File: src/rtl/regfile_pkg.sv
// regfile_pkg: shared defaults and types for the multi-port register file
package regfile_pkg;
    localparam int DWIDTH_DEF = 32;
    localparam int NREGS_DEF  = 32;
    localparam int AW_DEF     = $clog2(NREGS_DEF);
    localparam int SP_IDX_DEF = 2;
    localparam logic [DWIDTH_DEF-1:0] SP_INIT_DEF = 32'h4000_0002;
    typedef logic [AW_DEF-1:0]     reg_addr_t;
    typedef logic [DWIDTH_DEF-1:0] reg_data_t;
endpackage

File: src/rtl/regfile_wr_arb.sv
// regfile_wr_arb: resolves all write ports against one address (highest port wins)
module regfile_wr_arb
    import regfile_pkg::*;
#(
    parameter int DWIDTH = DWIDTH_DEF,
    parameter int AW     = AW_DEF,
    parameter int NWR    = 2
) (
    input  logic [AW-1:0]              addr_i,
    input  logic [NWR-1:0]             wr_en_i,
    input  logic [NWR-1:0][AW-1:0]     wr_addr_i,
    input  logic [NWR-1:0][DWIDTH-1:0] wr_data_i,
    output logic                       hit_o,
    output logic [DWIDTH-1:0]          data_o,
    output logic                       multi_o
);
    // Ascending scan so a later (higher) port overrides; address 0 never hits
    always_comb begin
        hit_o   = 1'b0;
        data_o  = '0;
        multi_o = 1'b0;
        for (int k = 0; k < NWR; k++) begin
            if (wr_en_i[k] && wr_addr_i[k] == addr_i && addr_i != '0) begin
                multi_o = multi_o | hit_o;
                hit_o   = 1'b1;
                data_o  = wr_data_i[k];
            end
        end
    end
endmodule

File: src/rtl/regfile_mp.sv
// regfile_mp: multi-port register file with optional write bypass and pending scoreboard
module regfile_mp
    import regfile_pkg::*;
#(
    parameter int                DWIDTH  = DWIDTH_DEF,
    parameter int                NREGS   = NREGS_DEF,
    parameter int                NRD     = 2,
    parameter int                NWR     = 2,
    parameter int                BYPASS  = 1,
    parameter int                SP_IDX  = SP_IDX_DEF,
    parameter logic [DWIDTH-1:0] SP_INIT = SP_INIT_DEF,
    localparam int               AW      = $clog2(NREGS)
) (
    input  logic                       clk_i,
    input  logic                       reset_ni,
    input  logic [NRD-1:0][AW-1:0]     rs_addr_i,
    output logic [NRD-1:0][DWIDTH-1:0] rs_data_o,
    output logic [NRD-1:0]             rs_busy_o,
    input  logic [NWR-1:0]             wr_en_i,
    input  logic [NWR-1:0][AW-1:0]     wr_addr_i,
    input  logic [NWR-1:0][DWIDTH-1:0] wr_data_i,
    input  logic                       iss_en_i,
    input  logic [AW-1:0]              iss_rd_i,
    output logic [NREGS-1:0]           busy_o,
    output logic                       wr_conflict_o
);
    logic [DWIDTH-1:0] regs_q [NREGS];
    logic [DWIDTH-1:0] regs_d [NREGS];
    logic [DWIDTH-1:0] wdata_w [NREGS];
    logic [NREGS-1:0]  hit_w;
    logic [NREGS-1:0]  multi_w;
    logic [NREGS-1:0]  busy_q;
    logic [NREGS-1:0]  busy_d;
    logic              conflict_q;
    logic              conflict_d;

    for (genvar r = 0; r < NREGS; r++) begin : g_reg
        regfile_wr_arb #(.DWIDTH(DWIDTH), .AW(AW), .NWR(NWR)) u_arb (
            .addr_i   (AW'(r)),
            .wr_en_i  (wr_en_i),
            .wr_addr_i(wr_addr_i),
            .wr_data_i(wr_data_i),
            .hit_o    (hit_w[r]),
            .data_o   (wdata_w[r]),
            .multi_o  (multi_w[r])
        );
    end

    // Next state: winning write data, scoreboard with issue-over-writeback priority
    always_comb begin
        for (int r = 0; r < NREGS; r++) begin
            regs_d[r] = hit_w[r] ? wdata_w[r] : regs_q[r];
            busy_d[r] = (r != 0) && ((iss_en_i && iss_rd_i == AW'(r)) || (busy_q[r] && !hit_w[r]));
        end
        conflict_d = |multi_w;
    end

    // State registers; the stack pointer is seeded on reset
    always_ff @(posedge clk_i or negedge reset_ni) begin
        if (!reset_ni) begin
            for (int r = 0; r < NREGS; r++) regs_q[r] <= (r == SP_IDX) ? SP_INIT : '0;
            busy_q     <= '0;
            conflict_q <= 1'b0;
        end else begin
            for (int r = 0; r < NREGS; r++) regs_q[r] <= regs_d[r];
            busy_q     <= busy_d;
            conflict_q <= conflict_d;
        end
    end

    assign busy_o        = busy_q;
    assign wr_conflict_o = conflict_q;

    for (genvar i = 0; i < NRD; i++) begin : g_rd
        logic              hit;
        logic [DWIDTH-1:0] bdata;
        if (BYPASS != 0) begin : g_byp
            logic multi_unused;
            regfile_wr_arb #(.DWIDTH(DWIDTH), .AW(AW), .NWR(NWR)) u_arb (
                .addr_i   (rs_addr_i[i]),
                .wr_en_i  (wr_en_i),
                .wr_addr_i(wr_addr_i),
                .wr_data_i(wr_data_i),
                .hit_o    (hit),
                .data_o   (bdata),
                .multi_o  (multi_unused)
            );
        end else begin : g_nobyp
            assign hit   = 1'b0;
            assign bdata = '0;
        end
        assign rs_data_o[i] = (rs_addr_i[i] == '0) ? '0 : hit ? bdata : regs_q[rs_addr_i[i]];
        assign rs_busy_o[i] = !hit && busy_q[rs_addr_i[i]];
    end
endmodule
File: config.mk
export PLATFORM = ihp-sg13g2
export DESIGN_NAME = regfile_mp
export DESIGN_NICKNAME = d
export VERILOG_FILES = /design/src/rtl/regfile_pkg.sv /design/src/rtl/regfile_wr_arb.sv /design/src/rtl/regfile_mp.sv
export SDC_FILE = /design/constraint.sdc
export NUM_CORES = 2
export LEC_CHECK = 0
export ABC_AREA = 1
export BUFFER_PORTS_ARGS = -buffer_cell sg13g2_buf_2
export CAP_MARGIN = 20
export CORE_MARGIN = 20
export CORE_UTILIZATION = 35
export CTS_BUF_LIST = sg13g2_buf_2 sg13g2_buf_4 sg13g2_buf_8
export CTS_CLUSTER_DIAMETER = 120
export CTS_CLUSTER_SIZE = 6
export DETAILED_ROUTE_END_ITERATION = 10
export GPL_TIMING_DRIVEN = 0
export PLACE_DENSITY = 0.46
export REMOVE_ABC_BUFFERS = 1
export SYNTH_ARGS = -nofsm -noshare
export SYNTH_HDL_FRONTEND = slang
export SYNTH_SLANG_ARGS = --single-unit
File: constraint.sdc
create_clock -name clk_i -period 3.71 [get_ports clk_i]
set_clock_uncertainty 0.05 [all_clocks]
set_input_delay 0.742 -clock clk_i [delete_from_list [all_inputs] [get_ports clk_i]]
set_output_delay 0.742 -clock clk_i [all_outputs]
set_load 0.01 [all_outputs]
Word-level counts from Yosys, hierarchy flattened
Index checks and enable logic that the tools add are counted.
{ "totals": {"output_inout_bits": 99, "elab_cells": 516, "inputBits": 94, "register_bits": 1024} }
{ "classes": {"eq_ne": 97, "bitwise_logic": 2, "order_cmp": 4, "n_mux": 177, "reduce_logical": 203} }
{ "ops": {"columns": ["op", "n"], "rows": [
  ["32-bit two-way mux", 74],
  ["32-bit binary-select mux with 5-bit select", 2],
  ["5-bit equality test, second input constant", 48],
  ["1-bit logical AND", 134],
  ["5-bit by 4-bit equality test with 1-bit output, second input constant", 24],
  ["1-bit two-way mux", 99],
  ["5-bit by 3-bit equality test with 1-bit output, second input constant", 12],
  ["1-bit logical NOT", 33],
  ["1-bit logical OR", 31],
  ["31-bit OR reduction", 1],
  ["5-bit by 2-bit equality test with 1-bit output, second input constant", 6],
  ["5-bit equality test", 4],
  ["5-bit by 1-bit equality test with 1-bit output, second input constant", 3],
  ["6-bit >= comparator, second input constant", 2],
  ["5-bit by 6-bit < comparator with 1-bit output, second input constant", 2],
  ["5-bit NOT with 6-bit output", 2],
  ["1-bit binary-select mux with 5-bit select", 2],
  ["5-bit logical NOT", 2],
  ["5-bit nonzero test", 2]
]} }

Logic depth before layout (Yosys ltp)
{ "depth": {"depth_word": 7, "depth_mapped": 15, "depth_no_buf": 12} }

Cells and area by module
Synthesis repeated with hierarchy kept, for this count alone.
{ "unflattened": {"cells_unflattened": 13964, "area_unflattened_um2": 164204.2} }
{ "by_module_without_submodules": {"columns": ["mod", "cells_per_inst", "area_each_um2", "instances", "seq_area_each_um2"], "rows": [
  ["regfile_mp", 8830, 120836.4, 1, 51732.2],
  ["regfile_wr_arb", 151, 1275.5, 34, 0.0]
]} }

Worst setup path before layout
Ideal clock, no wire load.
{ "synth_path": {"path_type": "input port to output port", "from": "input rs_addr_i[4] (netlist name)", "to": "output rs_data_o[16] (netlist name)", "slack_ps": 1190, "required_time_ps": 2918, "t_arrival_ps": 1728, "cell_stages": 14, "path_buffers": 6, "path_cell_list": "buf_8 inv_2 buf_8 nand2_2 buf_8 nor2_2 o21ai_1 nand3_1 buf_8 nor2_1 buf_8 buf_8 a22oi_1 nand2_1"} }
{ "synth_rtl": {"columns": ["item", "line", "text"], "rows": [
  ["start, declared", "regfile_mp.sv:16", "input logic [NRD-1:0][AW-1:0] rs_addr_i,"],
  ["end, declared", "regfile_mp.sv:17", "output logic [NRD-1:0][DWIDTH-1:0] rs_data_o,"]
]} }

Worst setup path in the final report
{ "layout_path": {"from": "input wr_addr_i[9] (netlist name)", "to": "register regs_q[762] (netlist name)"} }
{ "layout_via": {"elab_chain_len": 3, "word_cells_on_any_way": 4, "cone_classes": "eq/ne (1); mux (2); reduce/logical (1)"} }
{ "layout_rtl": {"columns": ["item", "line", "text"], "rows": [
  ["start, declared", "regfile_mp.sv:20", "input logic [NWR-1:0][AW-1:0] wr_addr_i,"],
  ["5-bit by 4-bit equality test with 1-bit output *", "regfile_wr_arb.sv:23", "if (wr_en_i[k] && wr_addr_i[k] == addr_i && addr_i != '0) begin"],
  ["1-bit logical AND *", "regfile_wr_arb.sv:23", null],
  ["32-bit two-way mux or 1-bit two-way mux (tied branches)", "regfile_wr_arb.sv:23", null],
  ["end, declared", "regfile_mp.sv:27", "logic [DWIDTH-1:0] regs_q [NREGS];"]
]} }
Mark *: on every way between the ends. The rest lies on a longest branch, timed or not.
A chain may end at the register's enable or synchronous reset.

==> metrics.md <==
| Metric | Value |
|---|---|
| Status | `finished, violations left` |
| Failing checks | `fanout limit, setup timing` |
| Via density | `roughly 8.5` |
| Clock root buffer | `buf_8` |
| Die height | `625.4 um` |
| DRC viols | `0` |
| Clock Power Share | `24.2%` |
| Count leader, synth | `o21ai_1` |
| Fill count | `22090` |
| PD cells | `257.5 mW/mm^2` |
| Drt wl/cell | `68.81 um` |
| #FFs+latches synth | `1024` |
| H-Tree Depth | `5` |
| Final setup margin | `-0.2746 ns` |
| Gr usage total | `roughly 21%` |
| Sequential area share after synthesis | `41.83%` |
| Max-fanout violation count | `1` |
| Hold Path End | `regs_q[952]` |
| Number of antenna-violating nets in the routed design | `0` |
| Largest net degree at the start of global routing | `17` |
| Post-Syn Area | `0.1200 sq mm` |
| Final hold vios | `0` |
| Synth Area per Inst | `13.76 sq um` |
| Sw Share | `26.32%` |
| GP Congestion | `0.4805` |
| Post-Place Cell Area | `0.1216 sq mm` |
| CTS buffer count | `220` |
| CP endpoint kind | `flop` |
| Most used DFF post-synth | `dfrbpq_1` |
| Pre-antenna DRT Iters | `5` |
| Cells after synthesis | `8717` |
| Data required, critical path | `4.03 ns` |
| First-pass GRT wire length | `between 800000 and 900000 um` |
| Critical Path AT | `4.31 ns` |
| R2r startpoint | `regs_q[224]` |
| Grt total ovfl | `0` |
| Die width | `625.4 um` |
| Reg-to-reg endpoint | `regs_q[224]` |
| Core area | `0.3406 sq mm` |
| Top post-synthesis cells by area | `dfrbpq_1 42%, o21ai_1 13%, a22oi_1 9.6%, a21oi_1 6.9%, nand2_1 5.4%` |
| Cell variety after synth | `35` |
| Leak | `approximately 14000 nW` |
| Tapcells | `0` |
| CTS Sinks | `1024` |
| RSZ-0062 raised after global routing | `true` |
| Final Net Count | `9926` |
| Startpoint Class | `input pin` |
| Final setup vio count | `210` |
| CP Max Fanout | `8` |
| Share of the synthesized area in the top cell type | `41.83%` |
| Int Pwr | `25.37 mW` |
| Synth area leader | `dfrbpq_1` |
| MaxCap Viol Count | `0` |
| Peak VDD IR | `between 5 and 6 mV` |
| Power Total | `34.45 mW` |
| Area grow syn2layout | `11.56%` |
| Synth cell count leaders | `1743 x o21ai_1, 1058 x a22oi_1, 1024 x dfrbpq_1, 911 x a21oi_1, 886 x nand2_1` |
| Final WL | `just under 700000 um` |
| Finished Cell Area | `about 0.13 sq mm` |
| Tcrit/Tclk final | `107.4%` |
| CTS max path bufs | `4` |
| Clock period minus worst slack | `3.985 ns` |
| HP Class | `flop to flop` |
| Sequential share of power | `57.5%` |
| R2R Setup Slk | `3.11 ns` |
| Ratio of cells with drive above 1 in the final layout | `11.04%` |
| Hold Startpoint | `regs_q[952]` |
| CTS tree | `built` |
| Vias in the first global route | `approximately 74000` |
| I/O Pins | `between 150 and 200` |
| Clock-pin slew on the worst setup and hold paths | `about 0.030 ns` |
| Worst slew pin tran | `0.8308 ns` |
| Clock latency on the worst-skew pair | `about 0.52 ns` |
| Setup Crit Path Kind | `input pin to flop` |
| Relative slew slack | `around 67%` |
| Number of port buffers | `~190` |
| Initial Util | `about a third` |
| Hold Path Depth | `2` |
| Placement Rows | `154` |
| Max Slew Vio Count | `0` |
| Syn. warnings | `1` |
| Detailed Route Iter0 Violations | `12690` |
| F_max | `about 250 MHz` |
| Sw power | `9.067 mW` |
| R2R depth | `2` |
| Initial antenna violation count | `21` |
| Area of the die | `around 0.39 sq mm` |
| Logic pwr share | `between 10% and 20%` |
| Via Count | `84210` |
| HPWL after DPL | `516100 um` |
| Hold buffer count at CTS | `0` |
per-layer routing:
layer	global-route usage, %	wire (um)
Metal2	42.50	239200
Metal3	34.42	296600
Metal4	8.645	124200
Metal5	1.491	18050
registers in the layout (all words and copies together), names as in the netlist:
register / cells
busy_o: 31
wr_conflict_o: 1
regs_q: 992
worst max-delay path, stage by stage:
cell and delay [ns]:
buf_2 0.13, inv_2 0.07, nand2_2 0.07, nor2_1 0.07, nand2_1 0.05, inv_1 0.03
buf_1 0.35, buf_2 0.34, buf_1 0.36, nor2_1 0.69, buf_2 0.48, inv_4 0.15
buf_2 0.29, buf_2 0.29, o21ai_1 0.15
through the flow:
step / std cells / setup TNS, ns / hold slack (ns) / worst slack [ns] / util, %
floorplan: 7706 / -199.73 / 0.2179 / -3.511 / -
global placement: 7897 / - / 0.2316 / -23.38 / 32.24
detailed placement: 9520 / -559.31 / 0.2405 / -4.643 / 35.70
CTS: 9816 / -2.770 / 0.2492 / -0.2908 / 38.91
global route: 9848 / -0.2988 / 0.2525 / -0.06135 / 39.28
finish: 9855 / -18.41 / 0.2538 / -0.2746 / 39.29
power groups by stage:
stage               Combinational (mW)  Sequential (mW)  Clock, mW
CTS                               5.96             19.7       8.05
detailed placement                5.64             19.8          0
finish                            6.29             19.8       8.35
global placement                  5.88             20.8          0
floorplan                         3.18             19.5          0
global route                      6.68             19.9       8.51
worst max path at each step:
stage / cells after the start / to / startpoint / slack [ns]
after floorplan: 9 / rs_data_o[35] / rs_addr_i[6] / -3.51
after global placement: 11 / rs_data_o[43] / rs_addr_i[5] / -23.38
after detailed placement: 26 / rs_data_o[21] / rs_addr_i[0] / -4.64
after CTS: 25 / rs_data_o[25] / rs_addr_i[0] / -0.29
after global routing: 24 / rs_data_o[17] / rs_addr_i[1] / -0.06
final: 15 / regs_q[762] / wr_addr_i[9] / -0.27
placed cells by master (no fill, tap or decap), drive strengths merged:
| master | netlist | routed |
|---|---|---|
| nand2b | 31 | 31 |
| buf | 1011 | 2135 |
| nand3 | 588 | 588 |
| and2 | 4 | 4 |
| nor2 | 362 | 362 |
| inv | 873 | 874 |
| nand3b | 3 | 3 |
| nor2b | 44 | 44 |
| and3 | 2 | 2 |
| or3 | 1 | 1 |
| xor2 | 5 | 5 |
| a22oi | 1058 | 1058 |
| tielo | 1 | 1 |
| or2 | 1 | 1 |
| nor4 | 5 | 5 |
| o21ai | 1743 | 1743 |
| nand4 | 10 | 10 |
| a221oi | 14 | 14 |
| dfrbpq | 1024 | 1024 |
| a21o | 44 | 44 |
| xnor2 | 7 | 7 |
| a21oi | 912 | 912 |
| nand2 | 902 | 902 |
| antennanp | 0 | 13 |
| nor3 | 72 | 72 |
kinds of logic (layout without fill, tap and decap cells):
| kind of cell | count (synthesis) | after routing | synth area share (%) |
|---|---|---|---|
| compound gates | 3771 | 3771 | 30.30 |
| xor+xnor | 12 | 12 | 0.1453 |
| buf+inv | 1884 | 3009 | 14.12 |
| flops | 1024 | 1024 | 41.83 |
| other cells | 1 | 14 | 0.006052 |
| simple gates | 2025 | 2025 | 13.59 |
what timing repair did:
item                                   4_1_cts  5_1_grt
gates resized for setup                    811      198
setup endpoints to repair                  292      202
endpoints found under the hold margin        0        0
setup buffers                               85       37
pin swaps                                   71       58
layout make-up:
cell class | instances | area, sq um | share of cell area, %
Inverter | 873 | 5294 | 3.956
Clock buffer | 231 | 5449 | 4.072
Multi-Input combinational cell | 5808 | 53300 | 39.83
Tie cell | 1 | 7.258 | 0.005424
Sequential cell | 1024 | 50160 | 37.49
Antenna cell | 13 | 70.76 | 0.05288
Timing Repair Buffer | 1904 | 19530 | 14.59
Clock inverter | 1 | 7.258 | 0.005424
(Power assumes the default switching activity.)
